<file path="config.mk">
export PLATFORM = asap7
export DESIGN_NAME = sdrc_app_arb
export DESIGN_NICKNAME = d
export VERILOG_FILES = /design/src/rtl/sdrc_app_arb.sv
export SDC_FILE = /design/constraint.sdc
export NUM_CORES = 1
export LEC_CHECK = 0
export BUFFER_PORTS_ARGS = -buffer_cell BUFx2_ASAP7_75t_R
export CORE_ASPECT_RATIO = 1.2
export CORE_UTILIZATION = 39
export CORNER = BC
export CTS_CLUSTER_SIZE = 30
export DETAILED_ROUTE_END_ITERATION = 8
export PLACE_DENSITY = 0.79
export SLEW_MARGIN = 15
export SYNTH_ARGS = -nofsm -noshare
export SYNTH_HDL_FRONTEND = slang
export SYNTH_SLANG_ARGS = --single-unit
</file>
<file path="constraint.sdc">
# times in ps, capacitances in fF
create_clock -name sdram_clk -period 170 [get_ports sdram_clk]
set_input_delay 34 -clock sdram_clk [delete_from_list [all_inputs] [get_ports sdram_clk]]
set_output_delay 34 -clock sdram_clk [all_outputs]
set_load 2 [all_outputs]
</file>
<file path="src/rtl/sdrc_app_arb.sv">
// Round-robin arbiter sharing the SDRAM controller application port among NREQ requesters.
// Serialises whole bursts and routes write strobes / read valids to the current owner.
module sdrc_app_arb #(
    parameter int unsigned NREQ   = 2,
    parameter int unsigned APP_AW = 26,
    parameter int unsigned dw     = 32,
    parameter int unsigned bl     = 9
) (
    input  logic                     sdram_clk,
    input  logic                     sdram_resetn,
    input  logic [NREQ-1:0]          req_i,
    input  logic [NREQ*APP_AW-1:0]   req_addr_i,
    input  logic [NREQ*bl-1:0]       req_len_i,
    input  logic [NREQ-1:0]          req_wr_n_i,
    output logic [NREQ-1:0]          req_ack_o,
    input  logic [NREQ*dw-1:0]       wr_data_i,
    input  logic [NREQ*(dw/8)-1:0]   wr_en_n_i,
    output logic [NREQ-1:0]          wr_next_o,
    output logic [dw-1:0]            rd_data_o,
    output logic [NREQ-1:0]          rd_valid_o,
    output logic [NREQ-1:0]          last_o,
    output logic                     app_req,
    output logic [APP_AW-1:0]        app_req_addr,
    output logic [bl-1:0]            app_req_len,
    output logic                     app_req_wr_n,
    input  logic                     app_req_ack,
    output logic [dw-1:0]            app_wr_data,
    output logic [dw/8-1:0]          app_wr_en_n,
    input  logic                     app_wr_next_req,
    input  logic                     app_rd_valid,
    input  logic                     app_last_rd,
    input  logic                     app_last_wr,
    input  logic [dw-1:0]            app_rd_data,
    output logic [1:0]               grant_id,
    output logic                     busy,
    output logic                     err
);

    localparam int unsigned BW = dw / 8;

    typedef enum logic [1:0] {IDLE, REQ, WR, RD} state_t;

    state_t              state, state_nxt;
    logic [1:0]          rr_ptr;
    logic                pick_valid;
    logic [1:0]          pick_idx;
    logic [APP_AW-1:0]   pick_addr;
    logic [bl-1:0]       pick_len;
    logic                pick_wr_n;
    logic                strobe_err;

    // Two passes: first requester at or above rr_ptr, otherwise wrap to the lowest one.
    always_comb begin
        pick_valid = 1'b0;
        pick_idx   = '0;
        for (int unsigned k = 0; k < NREQ; k++) begin
            if (!pick_valid && req_i[k] && (k >= 32'(rr_ptr))) begin
                pick_valid = 1'b1;
                pick_idx   = 2'(k);
            end
        end
        for (int unsigned k = 0; k < NREQ; k++) begin
            if (!pick_valid && req_i[k]) begin
                pick_valid = 1'b1;
                pick_idx   = 2'(k);
            end
        end
        pick_addr = '0;
        pick_len  = '0;
        pick_wr_n = 1'b1;
        for (int unsigned k = 0; k < NREQ; k++) begin
            if (pick_idx == 2'(k)) begin
                pick_addr = req_addr_i[k*APP_AW +: APP_AW];
                pick_len  = req_len_i[k*bl +: bl];
                pick_wr_n = req_wr_n_i[k];
            end
        end
    end

    always_comb begin
        state_nxt   = state;
        app_req     = 1'b0;
        app_wr_data = '0;
        app_wr_en_n = '1;
        req_ack_o   = '0;
        wr_next_o   = '0;
        rd_valid_o  = '0;
        last_o      = '0;
        case (state)
            IDLE: if (pick_valid) state_nxt = REQ;
            REQ: begin
                app_req = 1'b1;
                if (app_req_ack) state_nxt = app_req_wr_n ? RD : WR;
            end
            WR: if (app_last_wr) state_nxt = IDLE;
            RD: if (app_last_rd) state_nxt = IDLE;
            default: state_nxt = IDLE;
        endcase
        for (int unsigned k = 0; k < NREQ; k++) begin
            if (grant_id == 2'(k)) begin
                req_ack_o[k]  = (state == REQ) && app_req_ack;
                wr_next_o[k]  = (state == WR) && app_wr_next_req;
                rd_valid_o[k] = (state == RD) && app_rd_valid;
                last_o[k]     = ((state == WR) && app_last_wr) || ((state == RD) && app_last_rd);
                if (state == WR) begin
                    app_wr_data = wr_data_i[k*dw +: dw];
                    app_wr_en_n = wr_en_n_i[k*BW +: BW];
                end
            end
        end
    end

    assign rd_data_o  = app_rd_data;
    assign busy       = (state != IDLE);
    assign strobe_err = ((app_wr_next_req || app_last_wr) && (state != WR)) ||
                        ((app_rd_valid || app_last_rd) && (state != RD));

    always_ff @(posedge sdram_clk or negedge sdram_resetn) begin
        if (!sdram_resetn) begin
            state        <= IDLE;
            rr_ptr       <= '0;
            grant_id     <= '0;
            app_req_addr <= '0;
            app_req_len  <= '0;
            app_req_wr_n <= 1'b1;
            err          <= 1'b0;
        end else begin
            state <= state_nxt;
            if ((state == IDLE) && pick_valid) begin
                grant_id     <= pick_idx;
                app_req_addr <= pick_addr;
                app_req_len  <= pick_len;
                app_req_wr_n <= pick_wr_n;
            end
            if ((state == REQ) && app_req_ack)
                rr_ptr <= (grant_id == 2'(NREQ - 1)) ? 2'd0 : grant_id + 2'd1;
            if (strobe_err)
                err <= 1'b1;
        end
    end

endmodule

</file>
==> results of run 1 <==
## layer usage
layer,part of all wire [%],track usage [%],up-vias
M7,0,0,-
M6,0.25,0.341,0
M5,6.1,3.62,14
M4,15,4.86,114
M3,44,20.6,437
M2,34,21.5,2559
M1,-,-,1978
## through the flow
| step | cells | hold WS (ps) |
|---|---|---|
| after global placement | 806 | 38.3 |
| final | 834 | 4.67 |
| after detailed placement | 806 | 38.6 |
| after CTS | 830 | 4.94 |
| after global routing | 834 | 3.64 |
| after floorplan | 512 | 8.21 |
## area by class of cell
type / count / share of cell area, %
multi-input cells: 282 / 37.0
repair buffers: 289 / 30.9
flip-flops and latches: 41 / 20.5
inverters: 80 / 4.72
well taps: 92 / 3.53
tie cells: 42 / 2.42
clock buffers: 6 / 0.768
clock inverters: 2 / 0.230
## logic make-up (layout without fill, tap and decap cells)
group | Yosys count | count (layout) | share of synthesized area (%)
and+or+nand+nor | 130 | 130 | 22.3
DFF | 41 | 41 | 29.5
AOI/OAI and AO/OA | 152 | 152 | 30.6
other | 2 | 42 | 0.166
buffers and inverters | 147 | 377 | 17.5
## cell usage in the layout, fill, tap and decap left out, types with 2 or more instances in the layout
master         n
BUFx12f        2
AND3x1         2
INVx4          3
OR4x2          2
NAND2x1       37
BUFx4f         2
OR3x1          5
BUFx3         61
DFFASRHQNx1   41
BUFx2        211
AND4x1         2
AND2x2        70
NOR3x1         2
TIEHIx1       41
BUFx4          5
OAI21x1        2
AO21x1        73
OA211x2        2
OA21x2        36
AND2x4         3
INVx1         77
BUFx6f        14
OR4x1          3
AOI22x1       36
## state kept, by name, summed over array words and instances, names as in the netlist
register	flops
app_req_addr	26
app_req_len	9
app_req_wr_n	1
err	1
grant_id	1
rr_ptr	1
state	2
## final timing paths
kind | slack (ps) | start | endpoint
min | 5 | sdram_resetn | app_req_addr[11]
min in group sdram_clk | 6 | app_req_ack | state[1]
min reg2reg | 39 | app_req_len[5] | app_req_len[5]
max in group asynchronous | 119 | sdram_resetn | app_req_addr[21]
max | -50 | grant_id[0] | app_wr_data[2]
max reg2reg | 3 | state[0] | app_req_len[2]
## power by group
group	leakage (nW)	total [W]	internal (W)	switching [W]
Combinational	40.6	0.00209	0.00112	0.000970
Sequential	5.03	0.000790	0.000642	0.000148
Clock	0.554	0.000216	0.0000857	0.000130
Total	46.2	0.00309	0.00185	0.00125
## repair_timing
| action | in CTS | in global routing |
|---|---|---|
| endpoints found under the setup margin | 47 | 64 |
| setup buffers | 10 | 2 |
| hold buffers | 1 | 0 |
| pin swaps | 7 | 4 |
| endpoints found under the hold margin | 12 | 0 |
| gates cloned | 6 | 2 |
| resized for setup | 52 | 5 |
==> flow_summary.ini, run 1 <==
[detailed_routing]
wl_m3_um = 721
viasPerCell = 6.12
drcViolationCount = 0
drt_iter0_drc = 72
antenna_left = 0
routed_wl_mm = 1.62
dr.pass1.iters = 3
via_count = 5102
wl_per_cell_um = 1.95
wl_m4_um = 245
m2Wirelength_um = 553

[synth]
synth.cells.most_frequent = INVx1, AND2x2, AO21x1
yosysWarnings = 1
synth_cell_types = 30
ys_top_cells_by_area = DFFASRHQNx1, AND2x2, AO21x1, AOI22x1, BUFx2
synth_area_um2 = 52.7
syn_area_per_cell_um2 = 0.112
yosys_register_bits = 41
yosysTopAreaCellShare_pct = 29.5
syn_inst = 472
synthArstFlopShare_pct = 100
synth.most_common_cell = INVx1
yosys.area.top_type = DFFASRHQNx1
synth-seq-area-share_pct = 29.5
ys.flop_type = DFFASRHQNx1

[sta]
setup_violations = 47
period_share_pct = 130
worst_clock_skew_ps = 2.37
hold_violations = 0
relSlewSlack_pct = 81.9
fmax_mhz = 4540
tightest_slew_ps = 57.8
maxSlewViolCount = 0
final.setup.worst_slack_ps = -50.4
post-route-min-period_ps = 220
rsz0062_at_grt = true
fin_tns_setup_ps = -2063

[power_and_ir_drop]
total_power_w = 0.00309
p_leak_nw = 46.2
peakVddDrop_v = 0.0172
p_per_area_nw_per_um2 = 40700

[placed_design]
gp_congestion = 0.557
postPlaceCellArea_um2 = 72.1
post-dp-hpwl_mm = 1.31
portBuffers = 236
pre_cts_ws_ps = -6.94

[die]
initial_core_util_pct = 40.1
dieWidth_um = 12.6
die_y_um = 14.7
core_um2 = 131
rows = 46
ioPinCount = 302
die_area_um2 = 186

[clocking]
clockRootBuffer = BUFx4
clk-insertion-delay-late_ps = 42
clk_pin_slew_ps = 20
cts_max_level = 2
cts_tree = built
cts_buffers = 5
cts_max_path_buffers = 2
clock_sinks = 41

[setup_path]
critical_path_depth = 6
crit_slowest_cell = DFFASRHQNx1
startpoint_type = register
critical-path-max-stage-delay_ps = 44
endpoint_kind = output port
critPathMaxFanout = 10
timing_worst_setup_path_type = reg -> out
crit_buf_inv = 3
rr_worst_depth = 5
critical_path.top_delay_family = buffers and inverters
path_cells = BUFx6f > BUFx6f > AND2x2 > AO21x1 > AND2x2 > BUFx2
critPathRequiredTime_ps = 136
critical_path_arrival_ps = 186

[finish]
area_growth_pct = 44.1
nets = 926
insertedDiodeCount = 0
drive_gt1_share_pct = 56.1
fin_util_pct = 57.8
fillCellCount = 678
multi_input_area_um2 = 28.1
stdcell_area_um2 = 76.0
regArea_um2 = 15.5

[min_path]
hp-class = in -> async

[status]
status = complete, but fails checks
violations = setup timing

[global_routing]
grt_pass1_vias = 4923
grt_pass1_wl_mm = 2.49
grt_max_degree = 26
overflow = 0
grt.total_usage_pct = 10.4

[run]
maxCapViolations = 0
Power figures use the tool's default switching activity.
==> run 2: changes to the inputs <==
- SETUP_SLACK_MARGIN: not set -> 5.0
==> run 2 against run 1 <==
  * Utilization up 0.51 points
  * The flow still finishes with violations (setup timing)
  * Clock skew fell by 0.38 ps
  * Non-clock buffer count down 1
  * Clock-buffer cell count is the same
  * Critical endpoint is now app_wr_data[1]
  * Die area did not move
==> flow_summary.ini, run 2 (synthesized netlist as in run 1, its figures left out) <==
[detailed_routing]
drt_iter0_drc = 48
antenna_left = 0
drcViolationCount = 0
wl_per_cell_um = 1.85
viasPerCell = 6.08
m2Wirelength_um = 534
wl_m4_um = 207
dr.pass1.iters = 3
wl_m3_um = 706
routed_wl_mm = 1.54
via_count = 5068

[setup_path]
critPathMaxFanout = 8
endpoint_kind = output port
critical_path_arrival_ps = 184
startpoint_type = register
critPathRequiredTime_ps = 136
timing_worst_setup_path_type = reg -> out

[sta]
period_share_pct = 128
fmax_mhz = 4580
rsz0062_at_grt = true
hold_violations = 0
worst_clock_skew_ps = 1.99
fin_hold_ws_ps = 8.12
tightest_slew_ps = 84.6
post-route-min-period_ps = 218
relSlewSlack_pct = 73.6
setup_violations = 83
final.setup.worst_slack_ps = -48.3
maxSlewViolCount = 0

[placed_design]
pre_cts_ws_ps = -7.35
gp_congestion = 0.565
post-dp-hpwl_mm = 1.26
postPlaceCellArea_um2 = 72.0
portBuffers = 236

[power_and_ir_drop]
sequentialPowerShare_pct = 25.0
power.share.combinational_pct = 68.2
clkPwrFrac_pct = 6.8
p_leak_nw = 47.3
peakVddDrop_v = 0.0189
p_per_area_nw_per_um2 = 41100
total_power_w = 0.00315
p_switching_w = 0.00125
intPower_w = 0.00190
swShare_pct = 39.6

[die]
die_area_um2 = 186
rows = 46
ioPinCount = 302
initial_core_util_pct = 40.1
core_um2 = 131
die_y_um = 14.7
dieWidth_um = 12.6

[global_routing]
grt_pass1_vias = 4880
grt.total_usage_pct = 9.74
overflow = 0
grt_pass1_wl_mm = 2.37
grt_max_degree = 47

[finish]
most-common-layout-cells = BUFx2, INVx1, AO21x1
insertedDiodeCount = 0
drive_gt1_share_pct = 56.3
area_growth_pct = 45.4
final_common_cell = BUFx2
top_regs = app_req_addr (26), app_req_len (9), state (2)
largest_register_ffs = 26
regMostFlops = app_req_addr
nets = 925
stdcell_area_um2 = 76.6

[clocking]
clk-insertion-delay-late_ps = 42
cts_max_path_buffers = 2
clk_pin_slew_ps = 19
cts_tree = built
clock_sinks = 41
cts_buffers = 5
cts_max_level = 2
clockRootBuffer = BUFx4

[run]
maxCapViolations = 0

[status]
status = complete, but fails checks
violations = setup timing

[min_path]
hp-class = in -> async
run 2: changes by cell type in the layout (fill, tap and decap cells not counted), moves of 3 or more:
cell / delta
AND2x2: -3
INVx4: -3
BUFx2: +7
INVx2: +3
BUFx6f: +12
AND2x4: +3
BUFx3: -18
run 2: path summary, 6_finish.rpt:
kind,slack (ps),startpoint,depth (start not counted),to
max in group asynchronous,111,sdram_resetn,3,grant_id[0]
min reg2reg,38,app_req_addr[25],1,app_req_addr[25]
max reg2reg,-17,state[0],7,app_req_addr[12]
min,8,sdram_resetn,2,app_req_addr[2]
max,-48,grant_id[0],6,app_wr_data[1]
min in group sdram_clk,10,app_req_ack,2,state[1]
run 2: what timing repair did:
item | 4_1_cts | 5_1_grt
pin swaps | 11 | 7
hold endpoints to repair | 9 | 0
gates cloned | 1 | 4
hold buffers | 1 | 0
setup buffers | 12 | 5
gates resized for setup | 51 | 17
setup endpoints to repair | 48 | 83
run 2: per-stage QoR:
step | instances | TNS, ps | util (%)
after global routing | 833 | -2714 | 58.3
after detailed placement | 803 | -98.1 | 54.8
after floorplan | 512 | 0 | -
after global placement | 803 | -60.6 | 54.8
final | 833 | -2336 | 58.3
after CTS | 825 | -2248 | 57.3
run 2: worst max-delay path, cell delays in order (launching register included):
cell and delay (ps):
DFFASRHQNx1 44, BUFx3 19, BUFx3 18, AND2x2 17
AO21x1 15, AND2x2 14, BUFx2 15
run 2: metal layers:
layer  vias to the layer above  global-route usage [%]  part of all wire (%)
M1                        1976                       -                     -
M2                        2560                    20.5                    35
M3                         388                    19.6                    46
M4                         120                    4.16                    13
M5                          24                    2.97                   5.4
M6                           0                   0.511                  0.26
M7                           -                       0                     0
run 2: power groups by stage:
stage               sequential, W  combinational [W]  clock (W)
finish                   0.000787            0.00215   0.000213
global route             0.000798            0.00223   0.000227
CTS                      0.000788            0.00206   0.000216
detailed placement       0.000801            0.00187          0
global placement         0.000798            0.00185          0
floorplan                0.000783            0.00138          0
run 2: layout make-up:
type / instances / area (µm²)
Sequential cell: 41 / 15.5
Tap cell: 92 / 2.68
Multi-Input combinational cell: 282 / 28.3
Clock buffer: 6 / 0.583
Tie cell: 42 / 1.84
Clock inverter: 2 / 0.175
Timing Repair Buffer: 288 / 23.9
Fill cell: 719 / 54.8
Inverter: 80 / 3.63
==> run 3: changes to the inputs <==
- CORE_UTILIZATION: 39 -> 25
- PLACE_DENSITY: 0.79 -> not set
==> run 3 against run 2 <==
  * The flow still finishes with violations (setup timing)
  * Critical path depth is the same
  * Combinational power is essentially flat
  * Register-to-register slack gained 10 ps
  * Worst setup slack lost 2.7 ps
  * Power grew 0.54%
  * Clock-buffer cell count is the same
  * Sequential power is essentially flat
  * Flip-flop and latch count is the same
  * Critical path type unchanged
==> flow_summary.ini, run 3 (synthesized netlist as in run 1, its figures left out) <==
[finish]
area_growth_pct = 46.6
regArea_um2 = 15.5
fillCellCount = 1046
fin_util_pct = 37.3
final_common_cell = BUFx2
final_cells = 854
insertedDiodeCount = 0
top_regs = app_req_addr (26), app_req_len (9), state (2)
drive_gt1_share_pct = 56.0
nets = 923
most-common-layout-cells = BUFx2, INVx1, AO21x1
multi_input_area_um2 = 28.3
largest_register_ffs = 26
regMostFlops = app_req_addr

[placed_design]
place_inst = 826
gp_congestion = 0.540
portBuffers = 236
post-dp-hpwl_mm = 1.27

[global_routing]
grt_pass1_vias = 4724
grt_max_degree = 34
overflow = 0
grt.total_usage_pct = 6.92
grt_pass1_wl_mm = 2.41

[detailed_routing]
routed_wl_mm = 1.62
drcViolationCount = 0
drt_iter0_drc = 83
wl_per_cell_um = 1.90
antenna_left = 0
dr.pass1.iters = 2
via_count = 4936
viasPerCell = 5.78

[setup_path]
critical_path_arrival_ps = 187
critPathMaxFanout = 8
startpoint_type = register
timing_worst_setup_path_type = reg -> out
endpoint_kind = output port
critPathRequiredTime_ps = 136

[power_and_ir_drop]
total_power_w = 0.00316
p_leak_nw = 47.3
intPower_w = 0.00191
power.share.combinational_pct = 67.6
clkPwrFrac_pct = 7.5
p_per_area_nw_per_um2 = 40900
sequentialPowerShare_pct = 24.9
swShare_pct = 39.5
peakVddDrop_v = 0.00851
p_switching_w = 0.00125

[clocking]
clock_sinks = 41
cts_max_level = 2
cts_max_path_buffers = 2
cts_buffers = 5
clk-insertion-delay-late_ps = 43
clk_pin_slew_ps = 19
clockRootBuffer = BUFx4
cts_tree = built

[sta]
relSlewSlack_pct = 79.6
period_share_pct = 130
hold_violations = 0
tightest_slew_ps = 65.3
fmax_mhz = 4520
post-route-min-period_ps = 221
worst_clock_skew_ps = 2.96
final.setup.worst_slack_ps = -51.0
fin_tns_setup_ps = -2269
maxSlewViolCount = 0
rsz0062_at_grt = true
setup_violations = 83

[die]
initial_core_util_pct = 25.4
dieWidth_um = 15.3
ioPinCount = 302
die_y_um = 17.9
core_um2 = 207
die_area_um2 = 273
rows = 58

[min_path]
hp-class = in -> reg

[status]
violations = setup timing
status = complete, but fails checks

[run]
maxCapViolations = 0
-- run 3: final timing paths --
check,slack [ps],cells after the start,start,endpoint
min in group asynchronous,7,2,sdram_resetn,app_req_addr[14]
max in group asynchronous,113,3,sdram_resetn,app_req_len[2]
hold reg to reg,38,1,app_req_addr[18],app_req_addr[18]
hold / removal,6,2,app_req_ack,state[1]
setup / recovery,-51,6,grant_id[0],app_wr_data[25]
setup reg to reg,-7,5,state[0],app_req_addr[24]
-- run 3: per-layer routing --
metal | up-vias | routed length (µm) | track usage [%]
M7 | - | 0 | 0
M6 | 0 | 1 | 0.140
M5 | 14 | 79 | 2.25
M4 | 124 | 273 | 4.04
M3 | 335 | 723 | 13.5
M2 | 2492 | 545 | 14.2
M1 | 1971 | - | -
-- run 3: metrics by stage --
step / worst slack, ps / instance area (µm²) / hold WS (ps)
global placement: -5.22 / 72.5 / 38.4
CTS: -50.3 / 76.6 / 4.79
global route: -55.9 / 77.3 / 3.42
finish: -51.0 / 77.3 / 5.86
detailed placement: -5.12 / 72.5 / 38.3
floorplan: 5.23 / 54.5 / 8.21
-- run 3: area by class of cell --
class                           instances  share of cell area [%]
Tap cell                              116                    4.38
Timing Repair Buffer                  285                    30.7
Sequential cell                        41                    20.1
Multi-Input combinational cell        282                    36.7
Clock buffer                            6                   0.962
Timing Repair inverter                  1                  0.0754
Tie cell                               42                    2.38
Clock inverter                          1                  0.0943
Inverter                               80                    4.66
-- run 3: repair_timing --
action                                  CTS  global route
hold buffers                              1             0
pin swaps                                31            19
resized for setup                        55            21
endpoints found under the hold margin    15             0
endpoints found under the setup margin   56            83
setup buffers                            10             1
cloned                                    8             1
-- run 3: critical path: stages, from the launching register on --
cell and delay, ps:
DFFASRHQNx1 44, BUFx6f 19, BUFx6f 15, AND2x2 17, AO21x1 16, AND2x2 14, BUFx2 15
-- run 3: power by group through the flow --
stage | clock network [W] | registers [W] | logic [W]
global route | 0.000251 | 0.000800 | 0.00224
global placement | 0 | 0.000803 | 0.00185
detailed placement | 0 | 0.000801 | 0.00185
floorplan | 0 | 0.000783 | 0.00138
finish | 0.000237 | 0.000788 | 0.00214
CTS | 0.000244 | 0.000790 | 0.00211
